**config.mk**
```make
export PLATFORM = ihp-sg13g2
export DESIGN_NAME = cpu_exec_sequencer
export DESIGN_NICKNAME = d
export VERILOG_FILES = /design/src/rtl/cpu_exec_sequencer_pkg.sv /design/src/rtl/cpu_exec_sequencer_flush_timer.sv /design/src/rtl/cpu_exec_sequencer.sv
export SDC_FILE = /design/constraint.sdc
export NUM_CORES = 1
export LEC_CHECK = 0
export BUFFER_PORTS_ARGS = -buffer_cell sg13g2_buf_2
export CAP_MARGIN = 30
export CORE_ASPECT_RATIO = 1.2
export CORE_UTILIZATION = 25
export DETAILED_ROUTE_END_ITERATION = 16
export PLACE_DENSITY_LB_ADDON = 0.3
export SYNTH_ARGS = -nofsm -noshare
export SYNTH_HDL_FRONTEND = slang
export SYNTH_SLANG_ARGS = --single-unit
export TNS_END_PERCENT = 30
```
**constraint.sdc**
```tcl
create_clock -name clk_i -period 2.5 [get_ports clk_i]
set_clock_uncertainty 0.1 [all_clocks]
set_input_delay 0.125 -clock clk_i [delete_from_list [all_inputs] [get_ports clk_i]]
set_output_delay 0.125 -clock clk_i [all_outputs]
set_load 0.02 [all_outputs]
```
**src/rtl/cpu_exec_sequencer_pkg.sv**
```systemverilog
// Shared definitions for the moxie issue/sequence controller: state encodings,
// the opcode values it cares about, and opcode classification helpers.
package cpu_exec_sequencer_pkg;

    typedef enum logic [1:0] {
        SEQ_IDLE     = 2'd0,
        SEQ_STEP     = 2'd1,
        SEQ_DIV_WAIT = 2'd2,
        SEQ_FLUSH    = 2'd3
    } seq_state_t;

    // Opcode values follow the moxie ISA encodings.
    localparam logic [5:0] OP_MOV    = 6'h02;
    localparam logic [5:0] OP_JSRA   = 6'h03;
    localparam logic [5:0] OP_RET    = 6'h04;
    localparam logic [5:0] OP_ADD_L  = 6'h05;
    localparam logic [5:0] OP_NOP    = 6'h0F;
    localparam logic [5:0] OP_JSR    = 6'h19;
    localparam logic [5:0] OP_XOR    = 6'h2E;
    localparam logic [5:0] OP_DIV_L  = 6'h31;
    localparam logic [5:0] OP_UDIV_L = 6'h32;
    localparam logic [5:0] OP_MOD_L  = 6'h33;
    localparam logic [5:0] OP_UMOD_L = 6'h34;

    function automatic logic is_two_step(input logic [5:0] op);
        return (op == OP_JSR) || (op == OP_JSRA) || (op == OP_RET);
    endfunction

    function automatic logic is_div(input logic [5:0] op);
        return (op == OP_DIV_L) || (op == OP_UDIV_L) ||
               (op == OP_MOD_L) || (op == OP_UMOD_L);
    endfunction

endpackage

```
**src/rtl/cpu_exec_sequencer_flush_timer.sv**
```systemverilog
// Loadable down-counter that holds flush_o high for a programmed number of
// cycles after each load; a reload while running restarts the window.
module cpu_exec_sequencer_flush_timer (
    input  logic       clk_i,
    input  logic       rst_i,
    input  logic       i_load,
    input  logic [2:0] i_cycles,
    output logic       o_flush,
    output logic       o_last
);

    logic [2:0] r_cnt;
    logic       r_flush;

    always_ff @(posedge clk_i or posedge rst_i) begin
        if (rst_i) begin
            r_cnt   <= 3'd0;
            r_flush <= 1'b0;
        end else if (i_load) begin
            r_cnt   <= i_cycles;
            r_flush <= 1'b1;
        end else begin
            if (r_cnt != 3'd0) begin
                r_cnt <= r_cnt - 3'd1;
            end
            // Flush stays up while at least one more cycle remains after this one.
            r_flush <= (r_cnt > 3'd1);
        end
    end

    assign o_flush = r_flush;
    assign o_last  = (r_cnt == 3'd1);

endmodule

```
**src/rtl/cpu_exec_sequencer.sv**
```systemverilog
// Issue/sequence controller ahead of the moxie execute stage: expands
// multi-cycle ops into numbered micro-steps, stalls decode, and drives flush.
module cpu_exec_sequencer
    import cpu_exec_sequencer_pkg::*;
#(
    parameter int FLUSH_CYCLES = 2,
    parameter int DIV_TIMEOUT  = 40
) (
    input  logic       clk_i,
    input  logic       rst_i,
    input  logic       valid_i,
    input  logic [5:0] op_i,
    output logic       ready_o,
    output logic       exec_valid_o,
    output logic [5:0] exec_op_o,
    output logic [1:0] step_o,
    output logic       stall_o,
    output logic       div_start_o,
    input  logic       div_done_i,
    input  logic       branch_taken_i,
    output logic       flush_o,
    output logic       div_err_o,
    output logic [1:0] dbg_state_o
);

    // Handshake: an op transfers on a cycle where valid_i and ready_o are both
    // high; ready_o never depends on valid_i, and decode holds op_i until it does.

    localparam logic [2:0] FLUSH_N   = (FLUSH_CYCLES == 0) ? 3'd1 : 3'(FLUSH_CYCLES);
    localparam logic [7:0] TIMEOUT_N = 8'(DIV_TIMEOUT);

    seq_state_t r_state;
    seq_state_t w_next_state;

    logic       r_exec_valid;
    logic [5:0] r_exec_op;
    logic [1:0] r_step;
    logic       r_div_start;
    logic       r_div_err;
    logic [7:0] r_to;

    logic       w_issue;
    logic       w_issue_step1;
    logic       w_accept;
    logic       w_start;
    logic       w_err;
    logic       w_flush_last;
    logic [7:0] w_to_sat;

    assign w_to_sat = (r_to == 8'hFF) ? r_to : r_to + 8'd1;

    always_comb begin
        w_next_state  = r_state;
        w_issue       = 1'b0;
        w_issue_step1 = 1'b0;
        w_accept      = 1'b0;
        w_start       = 1'b0;
        w_err         = 1'b0;
        case (r_state)
            SEQ_IDLE: begin
                if (valid_i && !branch_taken_i) begin
                    w_accept = 1'b1;
                    w_issue  = 1'b1;
                    if (is_two_step(op_i)) begin
                        w_next_state = SEQ_STEP;
                    end else if (is_div(op_i)) begin
                        w_start      = 1'b1;
                        w_next_state = SEQ_DIV_WAIT;
                    end
                end
            end
            SEQ_STEP: begin
                w_issue       = 1'b1;
                w_issue_step1 = 1'b1;
                w_next_state  = SEQ_IDLE;
            end
            SEQ_DIV_WAIT: begin
                if (div_done_i) begin
                    w_issue       = 1'b1;
                    w_issue_step1 = 1'b1;
                    w_next_state  = SEQ_IDLE;
                end else if (w_to_sat == TIMEOUT_N) begin
                    // An abandoning branch suppresses the error report.
                    w_err        = !branch_taken_i;
                    w_next_state = SEQ_IDLE;
                end
            end
            SEQ_FLUSH: begin
                if (w_flush_last) begin
                    w_next_state = SEQ_IDLE;
                end
            end
            default: w_next_state = SEQ_IDLE;
        endcase
        // A step-1 issue already decided above still goes out alongside the branch.
        if (branch_taken_i) begin
            w_next_state = SEQ_FLUSH;
        end
    end

    always_ff @(posedge clk_i or posedge rst_i) begin
        if (rst_i) begin
            r_state      <= SEQ_IDLE;
            r_exec_valid <= 1'b0;
            r_exec_op    <= OP_NOP;
            r_step       <= 2'd0;
            r_div_start  <= 1'b0;
            r_div_err    <= 1'b0;
            r_to         <= 8'd0;
        end else begin
            r_state      <= w_next_state;
            r_exec_valid <= w_issue;
            r_step       <= w_issue_step1 ? 2'd1 : 2'd0;
            r_div_start  <= w_start;
            r_div_err    <= w_err;
            if (w_accept) begin
                r_exec_op <= op_i;
            end
            if (w_start) begin
                r_to <= 8'd0;
            end else if (r_state == SEQ_DIV_WAIT) begin
                r_to <= w_to_sat;
            end
        end
    end

    cpu_exec_sequencer_flush_timer u_flush_timer (
        .clk_i    (clk_i),
        .rst_i    (rst_i),
        .i_load   (branch_taken_i),
        .i_cycles (FLUSH_N),
        .o_flush  (flush_o),
        .o_last   (w_flush_last)
    );

    assign ready_o      = (r_state == SEQ_IDLE) && !branch_taken_i && !rst_i;
    assign stall_o      = (r_state == SEQ_STEP) || (r_state == SEQ_DIV_WAIT);
    assign exec_valid_o = r_exec_valid;
    assign exec_op_o    = r_exec_op;
    assign step_o       = r_step;
    assign div_start_o  = r_div_start;
    assign div_err_o    = r_div_err;
    assign dbg_state_o  = r_state;

endmodule

```
Word-level counts from Yosys, hierarchy flattened
Cells that the tools add are included.
{"block": "word_totals", "register_bits": 24, "latch_bits": 0, "ramBits": 0, "mem_bits_ro": 0, "inputBits": 11, "output_inout_bits": 16, "elab_cells": 72, "mem_count": 0}
{"block": "classes", "addsub": 2, "mul": 0, "n_div": 0, "n_lt_le_gt_ge": 1, "n_eq_ne": 17, "shifts": 0, "muxes": 27, "bitwise_logic": 0, "n_reduce_logical": 16}
{"operator": "equality test 6 bit, second input constant", "n": 4}
{"operator": "2-to-1 mux 8 bit", "n": 3}
{"operator": "2-to-1 mux 2 bit", "n": 7}
{"operator": "2-to-1 mux 1 bit", "n": 12}
{"operator": "adder 8 x 1 -> 8 bit, second input constant", "n": 1}
{"operator": "equality test 8 x 6 -> 1 bit, second input constant", "n": 1}
{"operator": "equality test 8 bit, second input constant", "n": 1}
{"operator": "inequality test 4 bit, second input constant", "n": 2}
{"operator": "case mux 2 bit (4 select lines)", "n": 1}
{"operator": "equality test 6 x 2 -> 1 bit, second input constant", "n": 1}
{"operator": "equality test 6 x 3 -> 1 bit, second input constant", "n": 1}
{"operator": "equality test 6 x 5 -> 1 bit, second input constant", "n": 1}
{"operator": "logical OR 1 bit", "n": 6}
{"operator": "2-to-1 mux 3 bit", "n": 2}
{"operator": "equality test 2 bit, second input constant", "n": 2}
{"operator": "AND reduction 4 bit", "n": 1}
{"operator": "nonzero test 2 bit", "n": 2}
{"operator": "equality test 3 x 1 -> 1 bit, second input constant", "n": 1}
{"operator": "> comparator 3 x 1 -> 1 bit, second input constant", "n": 1}
{"operator": "logical AND 1 bit", "n": 3}
{"operator": "inequality test 3 x 2 -> 1 bit, second input constant", "n": 1}
{"operator": "inequality test 3 bit, second input constant", "n": 1}
{"operator": "case mux 1 bit (3 select lines)", "n": 1}
{"operator": "nonzero test 3 bit", "n": 1}
{"operator": "other kinds (5)", "n": 6}

Longest topological paths before layout
Gate-level depths: netlist (run 1).
{"block": "depth", "ltp_word": 9, "mapped_depth": 5, "ltp_nobuf": 5}

By module
Synthesis (run 1) repeated with hierarchy kept, for this count alone.
{"block": "hier_totals", "hier_cells": 141, "hier_area_um2": 2264.3}
{"mod": "cpu_exec_sequencer", "n_inst": 1, "cells_per_inst": 123, "area_per_inst_um2": 1946.8, "seq_area_each_um2": 979.8}
{"mod": "cpu_exec_sequencer_flush_timer", "n_inst": 1, "cells_per_inst": 18, "area_per_inst_um2": 317.5, "seq_area_each_um2": 196.0}

Worst setup path before layout (run 1)
Ideal clock, no wire load.
{"block": "synth_timing", "kind": "register to register", "from": "register r_state[1], in the netlist dbg_state_o[1]", "to": "register r_to[0]", "setup_ps": 129, "t_arrival_ps": 954, "required_ps": 2271, "setup_slack_ps": 1318, "path_stages_with_launch": 6, "n_path_buf": 0, "period_less_slack_ps": 1182, "path_cell_list": "dfrbpq_1 > nor3_2 > nand2_2 > nor4_2 > nand2b_1 > a22oi_1"}
{"block": "synth_via", "elab_chain_len": 3, "word_cells_on_any_way": 5, "classes_between": "eq/ne: 1; mux: 2; reduce/logical: 2"}
{"item": "start, declared", "line_no": "cpu_exec_sequencer.sv:32", "source": "seq_state_t r_state;"}
{"item": "start signal, assigned", "line_no": "cpu_exec_sequencer.sv:111", "source": "r_state <= w_next_state;"}
{"item": "zero test 2 bit *", "line_no": "cpu_exec_sequencer.sv:59", "source": "case (r_state)"}
{"item": "2-to-1 mux 1 bit *", "line_no": "cpu_exec_sequencer.sv:59"}
{"item": "named net w_start", "line_no": "cpu_exec_sequencer.sv:45", "source": "logic w_start;"}
{"item": "2-to-1 mux 8 bit or nonzero test 2 bit (tied branches)"}
{"item": "end signal, assigned", "line_no": "cpu_exec_sequencer.sv:122", "source": "r_to <= w_to_sat;"}
{"item": "end, declared", "line_no": "cpu_exec_sequencer.sv:40", "source": "logic [7:0] r_to;"}
The timed path passes the listed nets; every way through them passes the cells marked *.
A chain may end at the register's enable or synchronous reset.

Final worst setup path (run 1)
Same ends and word-level chain as after synthesis.

==> results.md, run 1 <==
- Pwr per Cell Area: 449.4 mW/mm2
- Routed WL: between 3000 and 4000 um
- RSZ-0062 raised after global routing: false
- Antenna Nets Post-Route: 0
- Worst-case vdd ir drop: approximately 0.0012 V
- Rows: 26
- # Post-CTS Setup Buffers: 0
- # resized after CTS: 0
- Final Max Slew Viols: 0
- Routed vias/inst: 5.958
- Setup CP Type: reg -> reg
- Worst setup EP type: register
- Pins over their fanout limit: 0
- Metal4 WL: 64 um
- DRC errors left: 0
- Initial drt markers: 50
- H-tree Lvls: 2
- Core Util, Final: between 20 and 30%
- MaxCap Viol Count: 0
- Yosys top cell by area: dfrbpq_1
- FF+latch count, synth: 24
- Most common cell in the netlist: dfrbpq_1
- Minimum clock period: approximately 1.3 ns
- Multi-input gate area: around 900 um2
- Die Ht: roughly 140 um
- Cell area after layout: 0.002486 mm2
- Setup TNS: 0 ns
- Core Region: 0.008303 mm2
- YS warnings: 1
- Wire length on Metal3: about 1600 um
- Clock latency on the worst-skew pair: between 0.15 and 0.2 ns
- CTS Buf Count: 5
- CP Cell Sequence: nor3_2 > nand2_2 > nor4_2 > buf_1 > nand2b_1 > a22oi_1
- Startpoint Class: register
- Slowest-stage cell, CP: dfrbpq_1
- Vias in the first global route: between 900 and 1000
- Synthesized Nets: around 140
- Routed wire length per instance: 23.77 um
- Gpl congestion: around 0.46
- Most area-consuming cells after synthesis: dfrbpq_1 54%, nor2_1 6.4%, a21oi_1 5.4%
- Diode count: 0
- Finished Layout Cells: about 170
- Worst-Margin Slew: between 0.2 and 0.3 ns
- Fin crit share: between 50% and 60%
- Clock Tree Buf Depth: 2
- CP arrival: 1.25 ns
- Sink Count: 24
- DIE AREA: about 0.016 mm2
- Setup WS post-layout: about 1.2 ns
- Pre-CTS setup slack: around 1.2 ns
- Library cells used by synthesis: 26
- Clock root buffer master: buf_4
- Max frequency: 0.7800 GHz
- Post-Syn Area: 0.002165 mm2
- Yosys top cell area share: roughly 54%
- # setup viols final: 0
- Syn_area_per_cell: about 16 um2
- Drt pass-1 iters: 4
- Leakage: 371.8 nW
- Tot Pwr: between 1 and 1.5 mW
- Req. time, crit path: about 2.5 ns
- Area grow syn2layout: 14.84%
- Slew Limit Headroom: roughly nine tenths
- Via count: roughly 990
- Starting density of the core: a little over a quarter
- Final hold viol count: 0
- Register area: roughly 0.0012 mm2
- HPWL after detailed placement: 3073 um
- Global-route wire length before repair: just over 6000 um
- Slowest stage delay, CP: 0.24 ns
- Cells after synthesis: 133
- Die Wd: 119.9 um
- CTS tree: done
- Area after DPL: approximately 0.0024 mm2
- I/O pins: 27
- NumNets Final: between 150 and 200
- Clock slew at reported path FFs: 0.05 ns
- Outcome: finished, final reports clean
- Register area share after synthesis: 54.32%
- # Taps: 0
- Largest net degree at the start of global routing: 9
- Fillers: approximately 570
- Routed length on Metal2: 2246 um
- Port bufs: 25
- GRT Total Usage: under 10%
- CP Max Fanout: 8
- Hold buffer count at cts: 0
- Tightest Hold Check Type: in -> reg
- Synth top cells by count: 24 x dfrbpq_1, 19 x nor2_1, 13 x a21oi_1
- Share of cells above drive strength 1: ~20%
- WHS: around 0.015 ns
- Placed instance count: between 150 and 200
- DR top layer: Metal4
- Antenna violations before repair: 0
- Main synth FF type: dfrbpq_1
- Grt ovf: 0
## layout make-up
type,count,share of cell area (%)
clock buffers,5,2.920
inverters,10,2.190
multi-input cells,97,37.01
flip-flops and latches,24,47.30
tie cells,1,0.2920
repair buffers,29,10.29
## kinds of logic (layout without fill, tap and decap cells)
| family | count (synthesis) | count (layout) | synth area share (%) |
|---|---|---|---|
| AO/OA/AOI/OAI | 24 | 24 | 10.47 |
| XOR/XNOR | 2 | 2 | 1.341 |
| buffers and inverters | 11 | 44 | 2.850 |
| flip-flops | 24 | 24 | 54.32 |
| multiplexers | 3 | 3 | 2.599 |
| other | 1 | 1 | 0.3353 |
| AND/OR/NAND/NOR | 68 | 68 | 28.08 |
## power by group
group          total (mW)  switching [mW]  internal, mW
Combinational       0.238           0.130         0.107
Sequential          0.723          0.0596         0.663
Clock               0.157          0.0827        0.0738
## layout by cell type (no fill, tap or decap)
master    netlist  routed
buf_2           0      25
dfrbpq_1       24      24
nor2_1         19      19
a21oi_1        13      13
inv_1          10      10
nor3_1          8       8
nand2_1         7       7
o21ai_1         7       7
nand2b_1        6       6
nor2b_1         6       6
and2_1          5       5
buf_4           0       5
nand3_1         4       4
buf_1           1       4
nand4_1         3       3
a22oi_1         3       3
or2_1           3       3
xnor2_1         2       2
mux2_1          2       2
nor4_1          2       2
nor3_2          1       1
nand2_2         1       1
nor4_2          1       1
nand3b_1        1       1
mux2_2          1       1
a21o_1          1       1
or3_1           1       1
tielo           1       1
## worst max-delay path: cells and delay by family, from the launching register on
| kind | cells | cell delay (ns) |
|---|---|---|
| compound gates | 1 | 0.06 |
| buf+inv | 1 | 0.19 |
| flops | 1 | 0.24 |
| simple gates | 4 | 0.57 |
## routing by layer
metal,global-route usage (%),vias to the layer above
Metal2,9.174,440
Metal4,0,0
Metal3,5.086,15
Metal1,-,534
Metal5,0,-
## sequential cells by signal, indices dropped and copies added, names as in the netlist
name                   count
step_o                     1
exec_valid_o               1
div_err_o                  1
exec_op_o                  6
dbg_state_o                2
u_flush_timer.o_flush      1
u_flush_timer.r_cnt        3
div_start_o                1
r_to                       8
## path summary, 6_finish.rpt
check	depth (start not counted)	slack, ns	from	to
setup / recovery	6	1.22	dbg_state_o[1]	r_to[0]
max in group asynchronous	4	1.64	rst_i	exec_valid_o
hold reg to reg	2	0.19	u_flush_timer.r_cnt[2]	u_flush_timer.r_cnt[2]
setup reg to reg	6	1.22	dbg_state_o[1]	r_to[0]
hold / removal	2	0.02	op_i[2]	exec_op_o[2]
min in group asynchronous	2	0.14	rst_i	r_to[4]
No activity file was read; power rests on OpenSTA's default activity.
==> run 2, diff against run 1 <==
clock period = 1.1 ns   (was 2.5 ns; I/O delays follow)
==> run 2 against run 1 <==
  * Wire length increased by 3.5%
  * Via count rose by 5.8%
  * Cell count is 15% higher
  * Highest routed layer unchanged
==> results.md, run 2 (synthesized netlist as in run 1, its figures left out) <==
- Outcome: finished, final reports clean
- Worst-Margin Slew: 0.2735 ns (+0.007097 ns)
- Slew Limit Headroom: 89.09% (-0.28 points)
- NumNets Final: 202 (+13%)
- Fin crit share: 96.95% (+46 points)
- Gpl congestion: 0.4683 (+1.1%)
- Grt peak-use layer: Metal2
- Final Max Slew Viols: 0 (unchanged)
- Routed WL: 4082 um (+3.5%)
- Pins over their fanout limit: 0 (unchanged)
- Area grow syn2layout: 26.74%
- Register name with the most flops: r_to
- Req. time, crit path: 1.07 ns (-1.40 ns)
- Setup TNS: 0 ns (unchanged)
- GRT Total Usage: 3.640% (+0.17 points)
- Vias in the first global route: 1070 (+8.6%)
- Rows: 26 (unchanged)
- Most frequent cells in the layout: 29 x buf_2, 21 x buf_1, 21 x dfrbpq_1
- Finished Layout Cells: 191 (+15%)
- RSZ-0062 raised after global routing: true
- Clock slew at reported path FFs: 0.05 ns (about the same)
- Pwr per Cell Area: 966.7 mW/mm2 (+120%)
- Die Ht: 136.9 um (unchanged)
- Routed vias/inst: 5.476 (-8.1%)
- Minimum clock period: 1.066 ns (-0.2156 ns)
- Die Wd: 119.9 um (unchanged)
- Setup CP Type: reg -> reg
- Largest net degree at the start of global routing: 9 (unchanged)
- Max reg flops: 8 (unchanged)
- Max frequency: 0.9377 GHz (+20%)
- Clock Tree Buf Depth: 2 (unchanged)
- HPWL after detailed placement: 3186 um (+3.7%)
- Commonest non-fill, non-tap cell in the layout: buf_2
- Fillers: 562 (-0.71%)
- Starting density of the core: 26.07% (unchanged)
- Share of cells above drive strength 1: 24.08% (+3.6 points)
- Clock latency on the worst-skew pair: 0.19 ns (about the same)
- Port bufs: 25 (unchanged)
- Sink Count: 24 (unchanged)
- Startpoint Class: register
- I/O pins: 27 (unchanged)
- Leakage: 358.5 nW (-3.6%)
- Worst-case vdd ir drop: 0.002871 V (+140%)
- Area after DPL: 0.002547 mm2 (+5.6%)
- Metal2 usage: 8.980% (-0.19 points)
- Initial drt markers: 42 (-16%)
- Metal3 usage: 5.860% (+0.77 points)
- CTS tree: done
- CP most frequent cell: nand4_1
- Clock root buffer master: buf_4
- Antenna violations before repair: 0 (unchanged)
- Placed instance count: 179 (+11%)
- Antenna Nets Post-Route: 0 (unchanged)
- CP arrival: 1.04 ns (-0.21 ns)
- Global-route wire length before repair: 6602 um (+6.0%)
- Setup WS post-layout: 0.03350 ns (-1.184 ns)
- Slowest stage delay, CP: 0.20 ns (-0.04 ns)
- # setup viols final: 0 (unchanged)
- Core Region: 0.008303 mm2 (unchanged)
- Drt pass-1 iters: 4 (unchanged)
- Final hold viol count: 0 (unchanged)
- # Taps: 0 (unchanged)
- GR Metal4 Demand/Resource: 0% (unchanged)
- CP Max Fanout: 4 (-4)
- Tightest Hold Check Type: in -> reg
- Worst setup EP type: register
- DRC errors left: 0 (unchanged)
- Pre-CTS setup slack: 0.02763 ns (-1.186 ns)
- Diode count: 0 (unchanged)
- Grt ovf: 0 (unchanged)
- DIE AREA: 0.01642 mm2 (unchanged)
- Routed wire length per instance: 21.37 um (-10%)
- MaxCap Viol Count: 0 (unchanged)
- Cell area after layout: 0.002743 mm2 (+10%)
- Via count: 1046 (+5.8%)
- CTS Buf Count: 5 (unchanged)
- H-tree Lvls: 2 (unchanged)
- CP Cell Sequence: nand4_1 > buf_1 > nor2_2 > nand4_1 > nor2_1 > nor3_1
- Slowest-stage cell, CP: dfrbpq_2
run 2: worst paths after layout:
kind	cells after the start	start	to	slack, ns
worst max-delay path	6	r_to[1]	r_to[6]	0.03
worst min-delay path	2	op_i[5]	exec_op_o[5]	0.008
worst max register to register	6	r_to[1]	r_to[6]	0.03
worst min register to register	2	u_flush_timer.r_cnt[2]	u_flush_timer.r_cnt[2]	0.20
max in group asynchronous	3	rst_i	exec_op_o[0]	0.60
min in group asynchronous	3	rst_i	r_to[1]	0.26
run 2: area by class of cell:
type / instances / area (um2) / area share, %
Tie cell: 1 / 7.258 / 0.2646
Multi-Input combinational cell: 97 / 947.1 / 34.52
Sequential cell: 24 / 1181 / 43.06
Timing Repair Buffer: 52 / 466.3 / 17.00
Clock buffer: 7 / 87.09 / 3.175
Inverter: 10 / 54.43 / 1.984
run 2: power breakdown:
part	total, mW	internal, mW	switching [mW]
sequential	1.63	1.51	0.115
clock	0.379	0.188	0.190
combinational	0.645	0.300	0.345
run 2: worst max-delay path: cells and delay by family, from the launching register on:
kind	cells	cell delay, ns
buffers and inverters	1	0.11
AND/OR/NAND/NOR	5	0.53
flip-flops	1	0.20
run 2: stage by stage:
| stage | total power, mW | hold slack (ns) | util (%) |
|---|---|---|---|
| after floorplan | 1.983 | 0.01314 | - |
| after global placement | 2.257 | 0.1427 | 30.68 |
| after detailed placement | 2.254 | 0.1432 | 30.68 |
| after CTS | 2.643 | 0.005020 | 32.52 |
| after global routing | 2.810 | 0.01117 | 33.04 |
| final | 2.652 | 0.008021 | 33.04 |
run 2: routing by layer:
metal   vias up  wire, um
Metal1      589         -
Metal2      451      2235
Metal3        6      1825
Metal4        0        21
Metal5        -         0
run 2: repair_timing:
action / CTS / global route
setup buffers: 0 / 1
hold buffers: 4 / 0
endpoints found under the hold margin: 5 / 0
endpoints found under the setup margin: 0 / 9
resized for setup: 0 / 10
